File: config.mk
export PLATFORM = asap7
export DESIGN_NAME = mul_iter_unit
export DESIGN_NICKNAME = d
export VERILOG_FILES = /design/src/rtl/mul_pkg.sv /design/src/rtl/mul_iter_unit_step.sv /design/src/rtl/mul_iter_unit.sv
export SDC_FILE = /design/constraint.sdc
export NUM_CORES = 1
export LEC_CHECK = 0
export ABC_AREA = 1
export BUFFER_PORTS_ARGS = -buffer_cell BUFx2_ASAP7_75t_R
export CORE_ASPECT_RATIO = 2
export CORE_UTILIZATION = 35
export CORNER = TC
export DETAILED_ROUTE_END_ITERATION = 16
export PLACE_DENSITY = 0.53
export SYNTH_ARGS = -nofsm -noshare
export SYNTH_HDL_FRONTEND = slang
export SYNTH_SLANG_ARGS = --single-unit
File: constraint.sdc
# times in ps, capacitances in fF
create_clock -name clk -period 890 [get_ports clk]
set_input_delay 44.5 -clock clk [delete_from_list [all_inputs] [get_ports clk]]
set_output_delay 44.5 -clock clk [all_outputs]
set_load 1 [all_outputs]
File: src/rtl/mul_pkg.sv
`default_nettype none
// ============================================================================
//  Module      : mul_pkg
//  Description : Shared types and constants for the iterative multiplier.
//                - mulState_t : FSM state encoding (IDLE, RUN, DONE)
//                - ALU_MUL / ALU_MLA : ALUControlE encodings, also used by
//                  the controller decode
//                - calcIters : iteration count for a width / retire rate
//  Revision    : 1.0  initial release
// ============================================================================
package mul_pkg;

    typedef enum logic [1:0] {
        IDLE = 2'd0,
        RUN  = 2'd1,
        DONE = 2'd2
    } mulState_t;

    localparam logic [3:0] ALU_MUL = 4'b0100;
    localparam logic [3:0] ALU_MLA = 4'b0101;

    // Number of iterations needed to retire every multiplier bit.
    function automatic int calcIters(input int width, input int bitsPerCycle);
        return width / bitsPerCycle;
    endfunction

endpackage : mul_pkg
`default_nettype wire

File: src/rtl/mul_iter_unit_step.sv
`default_nettype none
// ============================================================================
//  Module      : mul_step
//  Description : Combinational partial-product adder for one iteration slice.
//                sum = pp + mcand * mbits, truncated to WIDTH bits.
//  Ports       : pp    in  WIDTH           running partial product
//                mcand in  WIDTH           multiplicand, already shifted
//                mbits in  BITS_PER_CYCLE  multiplier bits for this slice
//                sum   out WIDTH           updated partial product
//  Revision    : 1.0  initial release
// ============================================================================
module mul_step #(
    parameter int WIDTH          = 32,
    parameter int BITS_PER_CYCLE = 2
) (
    input  logic [WIDTH-1:0]          pp,
    input  logic [WIDTH-1:0]          mcand,
    input  logic [BITS_PER_CYCLE-1:0] mbits,
    output logic [WIDTH-1:0]          sum
);

    // Shift-and-add over the slice: a small adder chain instead of a
    // generic multiplier, so the per-cycle path stays short.
    always_comb begin
        sum = pp;
        for (int i = 0; i < BITS_PER_CYCLE; i++) begin
            if (mbits[i]) begin
                sum = sum + (mcand << i);
            end
        end
    end

endmodule : mul_step
`default_nettype wire

File: src/rtl/mul_iter_unit.sv
`default_nettype none
// ============================================================================
//  Module      : mul_iter_unit
//  Description : Iterative MUL / MLA unit for the execute stage. Retires
//                BITS_PER_CYCLE multiplier bits per cycle with a fixed
//                latency of ITERS+1 cycles from the accepting cycle, and
//                holds the pipeline via stall while it iterates.
//  Ports       : clk, reset (sync, active-high)
//                start    accept a new multiply (MulOpE & CondExE)
//                flush    abort any in-flight operation
//                op       ALUControlE, op[0] selects MLA
//                srca/srcb/acc  multiplicand / multiplier / accumulator
//                setflags S bit
//                stall    stall request to the hazard unit
//                done     one-cycle completion pulse
//                result   low WIDTH bits of srca*srcb (+acc)
//                flags_n / flags_z / flags_we  N/Z flag update
//  Revision    : 1.0  initial release
// ============================================================================
module mul_iter_unit
    import mul_pkg::*;
#(
    parameter int WIDTH          = 32,
    parameter int BITS_PER_CYCLE = 2
) (
    input  logic             clk,
    input  logic             reset,
    input  logic             start,
    input  logic             flush,
    input  logic [3:0]       op,
    input  logic [WIDTH-1:0] srca,
    input  logic [WIDTH-1:0] srcb,
    input  logic [WIDTH-1:0] acc,
    input  logic             setflags,
    output logic             stall,
    output logic             done,
    output logic [WIDTH-1:0] result,
    output logic             flags_n,
    output logic             flags_z,
    output logic             flags_we
);

    localparam int ITERS = calcIters(WIDTH, BITS_PER_CYCLE);
    localparam int CNT_W = (ITERS > 1) ? $clog2(ITERS) : 1;
    localparam logic [CNT_W-1:0] C_CNT_LOAD = CNT_W'(ITERS - 1);

    mulState_t          r_state;
    mulState_t          w_nextState;
    logic [CNT_W-1:0]   r_cnt;
    logic [WIDTH-1:0]   r_mcand;
    logic [WIDTH-1:0]   r_mplier;
    logic [WIDTH-1:0]   r_pp;
    logic               r_setflags;
    logic [WIDTH-1:0]   r_result;
    logic               r_flagN;
    logic               r_flagZ;
    logic [WIDTH-1:0]   w_ppNext;
    logic               w_accept;

    assign w_accept = (r_state == IDLE) && start && !flush;

    mul_step #(
        .WIDTH          (WIDTH),
        .BITS_PER_CYCLE (BITS_PER_CYCLE)
    ) u_step (
        .pp    (r_pp),
        .mcand (r_mcand),
        .mbits (r_mplier[BITS_PER_CYCLE-1:0]),
        .sum   (w_ppNext)
    );

    // ---------------------------------------------------------------- state
    always_ff @(posedge clk) begin
        if (reset) begin
            r_state <= IDLE;
        end else begin
            r_state <= w_nextState;
        end
    end

    // ----------------------------------------------------------- next state
    always_comb begin
        w_nextState = r_state;
        case (r_state)
            IDLE: begin
                if (start && !flush) begin
                    w_nextState = RUN;
                end
            end
            RUN: begin
                if (flush) begin
                    w_nextState = IDLE;
                end else if (r_cnt == '0) begin
                    w_nextState = DONE;
                end
            end
            DONE:    w_nextState = IDLE;
            default: w_nextState = IDLE;
        endcase
    end

    // -------------------------------------------------------------- outputs
    // done is gated by flush so an instruction killed in E in its completion
    // cycle never reports a result or writes flags.
    always_comb begin
        stall    = w_accept || (r_state == RUN);
        done     = (r_state == DONE) && !flush;
        flags_we = done && r_setflags;
    end

    assign result  = r_result;
    assign flags_n = r_flagN;
    assign flags_z = r_flagZ;

    // ------------------------------------------------------------- datapath
    // Operands are captured only on the accepting edge; the result and flags
    // are written only by the final RUN iteration, so a flush leaves them
    // untouched.
    always_ff @(posedge clk) begin
        if (reset) begin
            r_cnt      <= '0;
            r_mcand    <= '0;
            r_mplier   <= '0;
            r_pp       <= '0;
            r_setflags <= 1'b0;
            r_result   <= '0;
            r_flagN    <= 1'b0;
            r_flagZ    <= 1'b0;
        end else if (w_accept) begin
            r_mcand    <= srca;
            r_mplier   <= srcb;
            r_pp       <= op[0] ? acc : '0;
            r_setflags <= setflags;
            r_cnt      <= C_CNT_LOAD;
        end else if ((r_state == RUN) && !flush) begin
            r_pp     <= w_ppNext;
            r_mcand  <= r_mcand << BITS_PER_CYCLE;
            r_mplier <= r_mplier >> BITS_PER_CYCLE;
            r_cnt    <= r_cnt - CNT_W'(1);
            if (r_cnt == '0) begin
                r_result <= w_ppNext;
                r_flagN  <= w_ppNext[WIDTH-1];
                r_flagZ  <= (w_ppNext == '0);
            end
        end
    end

    // The controller must not issue while stall is high, and decode only
    // raises start for MUL / MLA.
    a_startOnlyInIdle : assert property (@(posedge clk) disable iff (reset)
        (start && !flush) |-> (r_state == IDLE));

    a_legalOp : assert property (@(posedge clk) disable iff (reset)
        w_accept |-> ((op == ALU_MUL) || (op == ALU_MLA)));

endmodule : mul_iter_unit
`default_nettype wire

Word level (Yosys, flattened, before mapping). Cells that the tools add are included.

$add $sub $neg: 3. Eq/ne operators: 4. Mux-type cells: 15. Bitwise gates (word level): 1. Reduce and logical (&&, ||, !) cells: 14.

Operators by type and width (number): 2-to-1 mux 32 bit (9); adder 32 bit (2); logical NOT 32 bit (1); 2-to-1 mux 4 bit (2); logical AND 1 bit (6); 2-to-1 mux 2 bit (3); logical NOT 4 bit (1); case mux 2 bit (2 select lines) (1); subtractor 4 x 1 -> 4 bit, second input constant (1); != test 3 bit, second input constant (1); AND reduction 3 bit (1); equality test 2 x 1 -> 1 bit, second input constant (1); equality test 2 bit, second input constant (1); logical NOT 2 bit (1); != test 2 x 1 -> 1 bit, second input constant (1); AND reduction 2 bit (1); nonzero test 2 bit (1); logical NOT 1 bit (1); logical OR 1 bit (1); NOT 1 bit (1).

Bits in registers: 137. Input port bits: 105. Output and inout port bits: 37. Word-level logic and storage cells: 46.

Depth between registers and ports, before layout. Gate-level depths: netlist (run 1).

Depth in word-level cells: 6. Depth in mapped cells: 27. Gate-level depth less buffers: 26.

Hierarchy. A second synthesis (run 1) with hierarchy kept.

Cell total of the unflattened synthesis: 2121. Area total of the unflattened synthesis: 232.084 um^2.

By module, submodules not included: mul_step (instances 1, cells an instance 1265, area an instance 125.884 um^2, sequential area each 0.000 um^2); mul_iter_unit (instances 1, cells an instance 856, area an instance 106.201 um^2, sequential area each 39.658 um^2).

Worst setup path before layout (run 1). Ideal clock, no wire load.

Path type: reg-to-reg. Start point: reg r_mplier[0]. End point: reg r_flagZ (netlist: flags_z). Setup time: 21.6 ps. Data arrival time: 625.8 ps. Data required time: 868.4 ps. Path slack: 242.7 ps. Stages on the path, launching flop included: 26. Buffers on the path: 4. Clock period less this slack: 647.3 ps. Cell sequence: DFFHQNx1 > BUFx2 > INVx1 > BUFx3 > BUFx3 > BUFx2 > OA22x2 > INVx1 > FAx1 > FAx1 > AOI21x1 > OAI21x1 > INVx1 > OAI21x1 > AOI21x1 > OAI21x1 > INVx1 > NOR2x1 > NOR2x1 > NOR2x1 > NOR2x1 > AOI21x1 > AOI21x1 > NOR3x1 > NAND2x1 > AOI21x1.

Longest elaborated chain between the ends: 4.

RTL lines: start, declared (line mul_iter_unit.sv:51) `logic [WIDTH-1:0] r_mplier;`; start signal, assigned (line mul_iter_unit.sv:131) `r_mplier <= srcb;`; start signal, assigned (line mul_iter_unit.sv:138) `r_mplier <= r_mplier >> BITS_PER_CYCLE;`; 2-to-1 mux 32 bit (*) (line mul_iter_unit_step.sv:27) `if (mbits[i]) begin`; adder 32 bit (line mul_iter_unit_step.sv:28) `sum = sum + (mcand << i);`; 2-to-1 mux 32 bit (*) (line mul_iter_unit_step.sv:27); logical NOT 32 bit (*) (line mul_iter_unit.sv:143) `r_flagZ <= (w_ppNext == '0);`; end signal, assigned (line mul_iter_unit.sv:143); end, declared (line mul_iter_unit.sv:56) `logic r_flagZ;`.

Every way passes the cells marked *; elsewhere a longest branch is shown, timed or not. A chain may end at the register's enable or synchronous reset.

Final worst setup path (run 1).
Start point: reg r_mcand[0]. End point: reg r_flagZ (netlist: flags_z).

Longest elaborated chain between the ends: 5.

RTL lines: start, declared (line mul_iter_unit.sv:50) `logic [WIDTH-1:0] r_mcand;`; start signal, assigned (line mul_iter_unit.sv:130) `r_mcand <= srca;`; start signal, assigned (line mul_iter_unit.sv:137) `r_mcand <= r_mcand << BITS_PER_CYCLE;`; adder 32 bit (line mul_iter_unit_step.sv:28); 2-to-1 mux 32 bit (line mul_iter_unit_step.sv:27); adder 32 bit (line mul_iter_unit_step.sv:28); 2-to-1 mux 32 bit (*) (line mul_iter_unit_step.sv:27); logical NOT 32 bit (*) (line mul_iter_unit.sv:143).

Marks and branches as above.

==> results list, run 1 <==
- The run finished with clean final reports.
- Warnings, synthesis: 1
* Max-Cap Viols: 0
* Pre-Repair DR Iteration Count: 4
- Count of buffers inserted at the top-level ports: 138
- Post-Route WL: around 5400 um
- In this run the top signal layer used is M5.
* Slew at the pin closest to its max-slew limit: between 200 and 300 ps
* Top cells by area in the synthesized netlist: DFFHQNx1_ASAP7_75t_R (19%), AOI21x1_ASAP7_75t_R (10%), NOR2x1_ASAP7_75t_R (9.9%)
- Post-route M2 wirelength: 2118 um
- CP Data Arrival Time: between 700 and 800 ps
* Number of remaining DRC errors: 0
- Placement Setup Slack: 210.2 ps
* Maximum vdd ir drop: 1.934 mV
* Synthesized netlist net count: between 1500 and 2000
- The tree is rooted in a BUFx8_ASAP7_75t_R.
- Largest net degree at the start of global routing: 79
* Maximum fanout count along the critical path: 6
* N_diodes: 0
- Depth of the CTS H-tree: 4
- Counting the fill cells in the layout gives 3133.
- Post-layout nets: 2038
* Distinct cell type count after synthesis: 34
* Number of synthesized register bits: approximately 140
* Synthesized area per cell: 0.1108 sq um
- After floorplanning, the core was divided into 126 placement rows.
- Total leakage power: ~200 nW
- Die area: between 600 and 700 sq um
* CTS sink cnt: between 100 and 150
* RSZ-0062 raised after global routing: false
- For this configuration, the core starts out at a cell density of a little over a third.
- Share of the yosys chip area belonging to registers: 19.45%
- Summed over all layers, the global routing overflow is 0.
- Counting every instance in the synthesized netlist gives 1840.
- Chip height: ~36 um
* Wire length of the first global-routing pass: between 8000 and 9000 um
- CTS Buf Count: 17
* HPWL after detailed placement: approximately 4300 um
- On the final layout, the worst clock skew is 16.22 ps.
- Detailed routing inserted a total of 15073 vias.
- During I/O placement, the number of pins put on the boundary was around 140.
* Ratio of total power to cell area: 3032 mW/mm^2
- Clock transition time at the flip-flop clock pins of the worst setup and hold paths: around 15 ps
- The core region is between 500 and 600 sq um.
* Hold Crit Class: primary input to register
- Fraction of layout instances using a drive strength above 1: 27.07%
- Detailed routing placed a total of between 2000 and 3000 um of wire on M3.
- Clock latency at the later pin of the worst-skew pair: approximately 89 ps
- Crit path time final: slightly below 700 ps
* Worst-case headroom to the max-slew limit: between 15 and 20%
- Of all cell types, the one taking the most synthesized area is DFFHQNx1_ASAP7_75t_R.
* Fmax: ~1500 MHz
- No sink is reached through more buffers than the 2 on the longest clock path.
- Across all hold checks on the routed design, the worst slack comes to about 3.6 ps.
- In the detailed route, the total length drawn on M4 is approximately 360 um.
- Final count of pins violating max slew: 0
- Avg Vias per Cell: 6.867
- The congestion estimate from routability-driven global placement came to ~0.57.
* ANT nets after route: 0
- Number of hold violations in the final report: 0
- Reg-to-reg slack, setup: just over 200 ps
- Of the post-synthesis cell area, the dominant cell type holds around a fifth.
- For the worst setup path, the data required time is 964 ps.
* Worst Setup End Kind: register
- Worst setup margin: about 210 ps
- In the layout the commonest cells are INVx1_ASAP7_75t_R (279), NOR2x1_ASAP7_75t_R (231), NAND2x1_ASAP7_75t_R (205).
- The worst setup path is launched from a register.
- The library cell used most frequently in the layout, excluding fill and tap cells, is INVx1_ASAP7_75t_R.
* Crit Path Category: register to register
* Vias in the first global route: roughly 14000
- Drt initial violations: 214
* Sequential cell area in the final layout: about 40 sq um
- Area of the multi-input gates: 142.9 sq um
- The die is 19.07 um wide.
* Routed WL per cell: between 2 and 2.5 um
- From synthesis to final layout, the design area changed by 10.12%.
- Global routing used a little under a tenth of the available tracks.
* Post-synthesis instance area: between 200 and 250 sq um
* CTS tree: done
- # setup viols final: 0
- Final worst-path cycle share: between 70% and 80%
- Post-route setup TNS: 0 ps
## synth_stat cells, drive strengths merged
cell type and count:
OR3 9, AO21 102, AOI211 1, OAI21 125, AOI221 23, INV 288, NOR3 14, BUF 109
XNOR2 25, DFFHQN 136, OAI22 4, NAND3 39, AO221 1, OR2 8, AND3 10, OA21 85
XOR2 75, FA 3, OA211 16, AOI21 179, NOR2 235, AO22 53, AND2 81, MAJ 1
NAND2 210, OA22 8
## path summary, 6_finish.rpt
check          startpoint      endpoint  depth (start not counted)
max            r_mcand[0]       flags_z                         22
min               acc[23]      r_pp[23]                          4
max reg2reg    r_mcand[0]       flags_z                         22
min reg2reg  r_mplier[17]  r_mplier[17]                          1
## sequential cells by signal (all words and copies together), names as in the netlist
| register | count |
|---|---|
| r_cnt | 4 |
| flags_z | 1 |
| r_mplier | 32 |
| r_state | 2 |
| r_pp | 32 |
| r_setflags | 1 |
| result | 32 |
| r_mcand | 32 |
## per-stage QoR
| stage | std cells | power (mW) | cell area, sq um | utilization, % |
|---|---|---|---|---|
| 2_1_floorplan | 1840 | 0.3920 | 203.9 | - |
| 4_1_cts | 2188 | 0.6849 | 224.0 | 38.71 |
| 6_report | 2195 | 0.6807 | 224.5 | 38.80 |
| 3_3_place_gp | 2133 | 0.4181 | 213.8 | 36.95 |
| 3_5_place_dp | 2133 | 0.4183 | 213.8 | 36.95 |
| 5_1_grt | 2195 | 0.7013 | 224.5 | 38.80 |
## critical path: stages, from the launching register on
cell and delay, ps:
DFFHQNx1_ASAP7_75t_R 85, NOR2x2_ASAP7_75t_R 29, FAx1_ASAP7_75t_R 50, NOR2x1_ASAP7_75t_R 33, OA22x2_ASAP7_75t_R 34, INVx1_ASAP7_75t_R 15
FAx1_ASAP7_75t_R 37, FAx1_ASAP7_75t_R 48, AOI21x1_ASAP7_75t_R 22, OAI21x1_ASAP7_75t_R 28, INVx1_ASAP7_75t_R 16, OAI21x1_ASAP7_75t_R 26
AOI21x1_ASAP7_75t_R 20, OAI21x1_ASAP7_75t_R 34, AOI21x1_ASAP7_75t_R 24, XOR2x2_ASAP7_75t_R 39, AOI21x1_ASAP7_75t_R 18, NAND2x1_ASAP7_75t_R 26
NOR2x1_ASAP7_75t_R 17, NAND3x1_ASAP7_75t_R 20, NOR3x1_ASAP7_75t_R 18, NAND2x1_ASAP7_75t_R 19, AOI21x1_ASAP7_75t_R 11
## cell type report
class,count,area share [%]
clock buffer,20,2.786
clock inverter,12,1.006
inverter,288,5.675
multi-input combinational,1307,63.63
sequential,136,17.66
tap,252,3.273
timing repair buffer,180,5.974
## cell families (layout without fill, tap and decap cells)
logic type	count (synthesis)	count (layout)	synth area share, %
AOI/OAI and AO/OA	597	597	33.66
buffers and inverters	397	500	10.49
and+or+nand+nor	606	606	28.15
xor gates and xnor gates	100	100	7.886
adders and majority gates	4	4	0.3647
DFF	136	136	19.45
## timing repair
action                    CTS  global route
hold endpoints to repair   23             7
setup buffers               0             0
gates resized for setup     0             0
hold buffers               23             7
## layer usage
metal,up-vias,global-route usage [%]
M5,0,1.464
M4,55,2.485
M7,-,0
M1,6104,-
M2,8366,20.62
M6,0,0
M3,548,21.31
## power breakdown
group | switching [mW] | total [mW] | internal, mW
Sequential | 0.0177 | 0.215 | 0.197
Clock | 0.105 | 0.266 | 0.161
Combinational | 0.116 | 0.200 | 0.0835
(Power assumes the default switching activity.)
==> run 2: changes to the inputs <==
clock period = 709 ps   (was 890 ps; I/O delays follow)
==> run 2 against run 1 <==
Effect of this change: register-to-register slack lost 170 ps; hold slack gained 1.1 ps; core utilization grew 0.70 points; count of clock-buffer cells in the layout grew 4; clock skew shrank 5.6 ps; combinational power grew 30%; critical path depth grew 1; critical endpoint unchanged; largest power group unchanged.
==> results list, run 2 (synthesized netlist as in run 1, its figures left out) <==
* Outcome: finished clean
- Counting buffers and inverters, the worst setup path is 23 cells deep.
- RSZ-0062 raised after global routing: false
- Internal power summed over all cells: 0.5878 mW
- After clock tree synthesis, the repair step resized 0 gates.
- Placement Setup Slack: approximately 41 ps
- The tree is rooted in a BUFx8_ASAP7_75t_R.
- Entering global routing, the biggest net connects between 80 and 90 pins.
- Post-layout nets: 2084
- TritonCTS created 17 clock buffers.
* Maximum fanout count along the critical path: 4
* Io pins: roughly 140
* Origin of the worst min-delay path: acc[10]
- For this run, the detailed router's first-pass iteration total came to 3.
- Count of buffers inserted at the top-level ports: approximately 140
- Post-Route WL: between 5000 and 6000 um
- Die area: 689.0 sq um
* Fmax: approximately 1500 MHz
- Avg Vias per Cell: between 6 and 7
- # setup viols final: 0
- Placeable core region: 578.7 sq um
- Most common library cell in the layout ignoring fill and taps: INVx1_ASAP7_75t_R
- Proportion of power drawn by flip-flops and latches: 30.5%
- Hold Crit Class: primary input to register
- After the first detailed-routing iteration, the DRC count stood at approximately 200.
- In this design, the stage delay of the slowest critical-path cell is 66 ps.
- Total leakage power: 201.7 nW
- Worst Reg2Reg Path Length in Cells: 23
* CTS tree: done
* Detailed-route via count: around 15000
- Slew at the pin closest to its max-slew limit: 222.3 ps
- The repair_antennas step left the layout with diodes totalling 0.
- Weighted congestion reported at the end of routability-driven placement: between 0.5 and 0.6
- The worst setup path is launched from a register.
- The longest clock path from root to sink contains 2 buffers.
* Clock transition time at the flip-flop clock pins of the worst setup and hold paths: ~13 ps
- Number of remaining DRC errors: 0
- IR analysis of the VDD net gives a maximum drop of approximately 2.3 mV.
- At the worst endpoint, the arrival time is 736 ps.
- Crit Path Category: register to register
* Clock latency at the later pin of the worst-skew pair: around 84 ps
* Switching share of power: roughly 33%
- Power share of the combinational group: 29.5%
* Gr ovfl total: 0
* Cell with the biggest individual delay on the critical path: DFFHQNx1_ASAP7_75t_R
- Number of rows in the core area: between 100 and 150
- On the final layout, the worst clock skew is roughly 11 ps.
- Headroom to the max-slew limit came out at ~31%.
- The smallest clock period supported by the final layout is computed as 676.0 ps.
- The detail route stage leaves a number of antenna-violating nets equal to 0.
- The via count of the first global-routing pass is 14273.
* Worst setup margin: 33.04 ps
- Across every metal layer, demand over resource in global routing totals 9.814%.
- Number of hold violations in the final report: 0
- Together, buffers and inverters on the worst path number 4.
- Final count of pins violating max slew: 0
- In this run, post-CTS hold repair placed 60 buffers.
- In this design, the largest share of critical-path delay is due to compound AO/OA/AOI/OAI gates.
* Post-route setup TNS: 0 ps
* Setup crit start: r_mcand[1]
* Required time reported for the critical path endpoint: 769 ps
- STA classifies the critical path endpoint as a register.
- Total instance count after detailed placement: 2149
* HPWL after detailed placement: about 4400 um
* Chip height: ~36 um
- Wire length of the first global-routing pass: a little over 8000 um
- The count of cells in the finished layout, fillers not included, comes to between 2000 and 2500.
* CTS sink cnt: ~140
- Once the clock tree was built, the setup fixing pass inserted 0 buffers.
- The analysis attributes to net switching a power of between 0.2 and 0.3 mW.
- Effective utilization at floorplan: a little over a third
- Commonest cells after routing, fill and taps aside: INVx1_ASAP7_75t_R (279), NOR2x1_ASAP7_75t_R (231), NAND2x1_ASAP7_75t_R (205)
- Counting instances, the worst hold path has a depth of 4.
* Area growth from synthesis to layout: 12.10%
- Launch instance of the worst register-to-register path: r_mcand[1]
* Chip Width: approximately 19 um
- For this design the ratio of total power to cell area is ~3800 mW/mm^2.
- Depth of the CTS H-tree: 4
- Hold timing on the final database bottoms out at a slack of around 4.6 ps.
- Crit path cell chain: INVx1, FAx1, NOR2x1, OA22x2, INVx1, FAx1, FAx1, AOI21x1, OAI21x1, INVx1, OAI21x1, AOI21x1, OAI21x1, INVx1, NOR2x1, NOR2x1, NOR2x1, NOR2x1, AOI21x1, AOI21x1, NOR3x1, NAND2x1, AOI21x1
* Routed WL per cell: about 2.5 um
- Fraction of layout instances using a drive strength above 1: 28.69%
- Clock power frac: about two fifths
- The worst path uses 95.34% of the clock period.
- Max-cap violations in this run came to 0.
## run 2: worst paths after layout
| kind | endpoint | slack (ps) |
|---|---|---|
| setup / recovery | flags_z | 33 |
| hold reg to reg | r_mplier[17] | 62 |
| setup reg to reg | flags_z | 33 |
| hold / removal | r_pp[10] | 5 |
## run 2: power by group through the flow
stage          clock network (mW)  logic, mW  registers, mW
2_1_floorplan                   0      0.229          0.263
5_1_grt                     0.364      0.272          0.269
3_3_place_gp                    0      0.254          0.275
6_report                    0.352      0.259          0.268
3_5_place_dp                    0      0.254          0.275
4_1_cts                     0.357      0.260          0.268
## run 2: metal layers
layer / up-vias / wire length [um] / global-route usage [%]
M1: 6192 / - / -
M2: 8619 / 2182 / 21.56
M3: 555 / 2903 / 21.44
M4: 67 / 350 / 2.184
M5: 0 / 104 / 2.001
M6: 0 / 0 / 0
M7: - / 0 / 0
## run 2: final cells by class
| type | count | area (sq um) |
|---|---|---|
| Timing Repair Buffer | 226 | 17.00 |
| Multi-Input combinational cell | 1307 | 142.9 |
| Sequential cell | 136 | 39.66 |
| Clock inverter | 6 | 1.531 |
| Inverter | 288 | 12.74 |
| Tap cell | 252 | 7.348 |
| Fill cell | 3107 | 350.1 |
| Clock buffer | 24 | 7.450 |
## run 2: worst min-delay path, delay by kind of cell
| kind | cells | cell delay (ps) |
|---|---|---|
| compound gates | 2 | 35 |
| buf+inv | 2 | 24 |
## run 2: metrics by stage
step | instance area [sq um] | total power [mW] | utilization [%]
4_1_cts | 228.6 | 0.8852 | 39.50
6_report | 228.6 | 0.8792 | 39.50
3_3_place_gp | 215.2 | 0.5283 | 37.20
2_1_floorplan | 203.9 | 0.4920 | -
5_1_grt | 228.6 | 0.9049 | 39.50
3_5_place_dp | 215.2 | 0.5281 | 37.20
==> run 3: changes to the inputs <==
PLACE_DENSITY = 0.52   (was 0.53)
SYNTH_HIERARCHICAL = 1   (was not set)
SYNTH_MINIMUM_KEEP_SIZE = 0   (was not set)
==> run 3 against run 2 <==
Effect of this change: clock skew fell by 2.6 ps; sequential share of layout area fell by 2.5 points; power fell by 15%; hold slack got worse by 0.25 ps; first-iteration DRC count fell by 19%; count of clock-buffer cells in the layout rose by 8; critical path depth rose by 1.
==> results list, run 3 <==
* Endpoint of the worst-slack reg-to-reg timing path: flags_z
- Crit path time final: 675.5 ps
- Worst Setup End Kind: register
- In this run the most critical hold path is launched from srca[7].
* Cell with the biggest individual delay on the critical path: XNOR2x2_ASAP7_75t_R
- Summing the areas of all compound-gate instances in the mapped netlist gives about 33% of the synthesized area.
* Maximum count of clock buffers along a single path: 3
* Routed WL per cell: 2.236 um
* CP Data Arrival Time: 752 ps
* Io pins: 142
- After detailed routing, the number of vias per cell comes to roughly 6.7.
- Dividing the synthesized area by the synthesized cell count gives 0.1094 sq um.
* Combinational family with the most area after synthesis: compound AO/OA/AOI/OAI gates
* Power, Total: about 0.75 mW
- The first global-routing pass estimated 9306 um of wire.
- Wires add up to between 6000 and 7000 um.
* Slew at the pin closest to its max-slew limit: 299.0 ps
- Top cells by area in the synthesized netlist: DFFHQNx1_ASAP7_75t_R (17%), AOI21x1_ASAP7_75t_R (16%), NAND2x1_ASAP7_75t_R (11%)
- In this run the worst path has a maximum fanout of 8.
* CTS Buf Count: 25
* Buf+Inv Stages, Crit Path: 1
- CP Depth: 24
* Ratio of total power to cell area: approximately 2800 mW/mm^2
* Cell family with the largest share of critical-path delay: simple AND/OR/NAND/NOR gates
* ANT nets after route: 0
* Commonest cells after routing, fill and taps aside: BUFx2_ASAP7_75t_R (365), INVx1_ASAP7_75t_R (323), AOI21x1_ASAP7_75t_R (314)
- Share of the yosys chip area belonging to registers: between 15 and 20%
- After detailed routing, the number of remaining DRC violations is 0.
- For this run the aggregate overflow at the end of global routing stands at 0.
- The hold violation count in the final report came to 0.
- Share of synthesized registers carrying an async set or reset: 0%
* Number of rows in the core area: 134
* Top flip-flop cell by instance count after synthesis: DFFHQNx1_ASAP7_75t_R
- In the final design database the tool counted 2551 nets.
* Clock latency at the later pin of the worst-skew pair: around 87 ps
* Required time reported for the critical path endpoint: ~800 ps
- DFFHQNx1_ASAP7_75t_R takes more of the synthesized area than any other cell.
- The congestion estimate from routability-driven global placement came to around 0.64.
- Synthesized netlist net count: about 2200
- Top-count cell post-synth: INVx1_ASAP7_75t_R
* Drt initial violations: around 170
- In the synthesized netlist, the number of instances is between 2000 and 2500.
- For this design the static power due to leakage is about 250 nW.
* Chip height: about 38 um
- The count of final max-slew check failures is 0.
* Placeable core region: approximately 660 sq um
* Setup crit start: r_mcand[3]
* Clock root buffer: BUFx8_ASAP7_75t_R
* Largest net degree at the start of global routing: around 130
- The area growth from synthesis to layout is 14.89%.
- Crit path capture: flags_z
- The library cell used most frequently in the layout, excluding fill and tap cells, is BUFx2_ASAP7_75t_R.
* Depth of the CTS H-tree: 4
* Worst-case headroom to the max-slew limit: 6.571%
* Pre-Repair DR Iteration Count: 4
- Clock-pin slew was measured on the worst setup and hold paths at 17 ps.
* Vias in the first global route: approximately 18000
* Count of buffers inserted at the top-level ports: approximately 140
- The number of different library cells used by synthesis comes to 36.
* Max-Cap Viols: 0
- From left edge to right edge, the die measures between 20 and 25 um.
- Global routing used a little under a tenth of the available tracks.
* Die area: ~780 sq um
- Number of synthesized register bits: 136
- # setup viols final: 0
- Final cell area excluding filler cells: approximately 270 sq um
- In this run the worst hold path is classified as primary input to register.
- Traced cell by cell, the critical path runs through INVx1, XNOR2x2, NOR2x1, AOI21x1, OAI21x1, NAND3x1, NAND2x1, NAND2x1, AOI21x1, OAI21x1, NAND2x1, NOR2x1, NAND2x1, NOR3x1, OAI21x1, NAND2x1, AND2x2, OAI21x1, NOR2x1, NAND2x1, NOR2x1, AND2x2, NAND2x1, AOI21x1.
* Warnings, synthesis: 33
- Reg-to-reg slack, setup: between 30 and 40 ps
- The worst register-to-register path has a depth of 24.
* Startpoint class of the critical path: register
- Post-placement cell area: between 200 and 250 sq um
- Post-synth top area share: around 17%
- Detailed-route via count: around 18000
- The largest single stage delay on the critical path is ~60 ps.
* Launch instance of the worst register-to-register path: r_mcand[3]
- Once the floorplan was initialized, standard cells occupied between 30 and 40% of the core.
* Post-synthesis instance area: 232.1 sq um
- Cell seen most often among critical-path stages: NAND2x1_ASAP7_75t_R
* Fmax: 1480 MHz
- Of the total synthesized cell area, the portion taken by AND, OR, NAND and NOR gates is about a third.
- HPWL after detailed placement: about 5000 um
- CTS tree: done
* Adder and majority cell fraction of the synthesized area: less than 1%
* Maximum vdd ir drop: between 1.5 and 2 mV
* Fraction of layout instances using a drive strength above 1: 27.85%
* Outcome: finished clean
* N_diodes: 0
- Final worst-path cycle share: between 90 and 100%
* Crit Path Category: register to register
* Fraction of synthesized cell area in xor and xnor cells: 5.214%
- CTS saw around 140 sinks.
* Max Clock Skew: 7.995 ps
* Ranking of synthesized cells by instance count: INVx1_ASAP7_75t_R (326), AOI21x1_ASAP7_75t_R (314), NAND2x1_ASAP7_75t_R (294)
-- run 3: cell types whose count changed after synthesis, sizes merged, moves of 59 or more --
cell / delta
NAND2: +109
AOI21: +135
OR3: +59
AOI22: +61
OAI21: +77
OA21: -60
AO21: -59
-- run 3: worst min-delay path by stage --
stage	cells past startpoint	to	slack, ps
floorplan	2	r_mcand[10]	42
global placement	1	result[31]	60
detailed placement	1	result[31]	59
CTS	5	r_mplier[29]	0.08
global route	5	r_mcand[7]	0.9
finish	5	r_mcand[7]	4
-- run 3: timing repair --
action / 4_1_cts / 5_1_grt
gates resized for setup: 0 / 4
hold endpoints to repair: 106 / 0
setup endpoints to repair: 0 / 1
hold buffers: 225 / 0
setup buffers: 0 / 3
-- run 3: worst min-delay path: stages --
cell                 delay (ps)
BUFx2_ASAP7_75t_R            15
BUFx2_ASAP7_75t_R            17
BUFx2_ASAP7_75t_R            18
AOI22x1_ASAP7_75t_R          10
AOI21x1_ASAP7_75t_R          10
-- run 3: power breakdown --
part           internal (mW)  total (mW)  switching (mW)
logic                 0.0908       0.234           0.143
clock network          0.176       0.271          0.0952
registers              0.241       0.246         0.00550
total                  0.507       0.751           0.244
-- run 3: per-layer routing --
metal	global-route usage, %	wire length (um)	vias to the layer above
M6	0	0	2
M1	-	-	7441
M5	2.747	219	2
M3	22.28	3391	703
M7	0.1849	14	-
M2	18.37	2112	10048
M4	1.774	335	128
-- run 3: cell families after synthesis --
| logic type | after synthesis |
|---|---|
| adders and majority gates | 11 |
| AOI/OAI and AO/OA | 660 |
| DFF | 136 |
| xor gates and xnor gates | 75 |
| buffers and inverters | 454 |
| and+or+nand+nor | 785 |
-- run 3: cell type report --
class	count	area (sq um)
fillers	3405	389.8
clock buffers	32	6.313
multi-input cells	1531	166.6
well taps	268	7.815
inverters	343	15.34
flip-flops and latches	136	39.66
repair buffers	407	30.88
-- run 3: through the flow --
step	instances	util [%]	worst slack [ps]	TNS (ps)	hold slack, ps
2_1_floorplan	2121	-	89.35	0	42.16
4_1_cts	2714	40.54	0.6076	0	0.08440
6_report	2717	40.62	33.46	0	4.354
5_1_grt	2717	40.62	-2.471	-2.471	0.9006
3_5_place_dp	2457	37.08	10.65	0	58.66
3_3_place_gp	2457	37.08	14.48	0	59.75
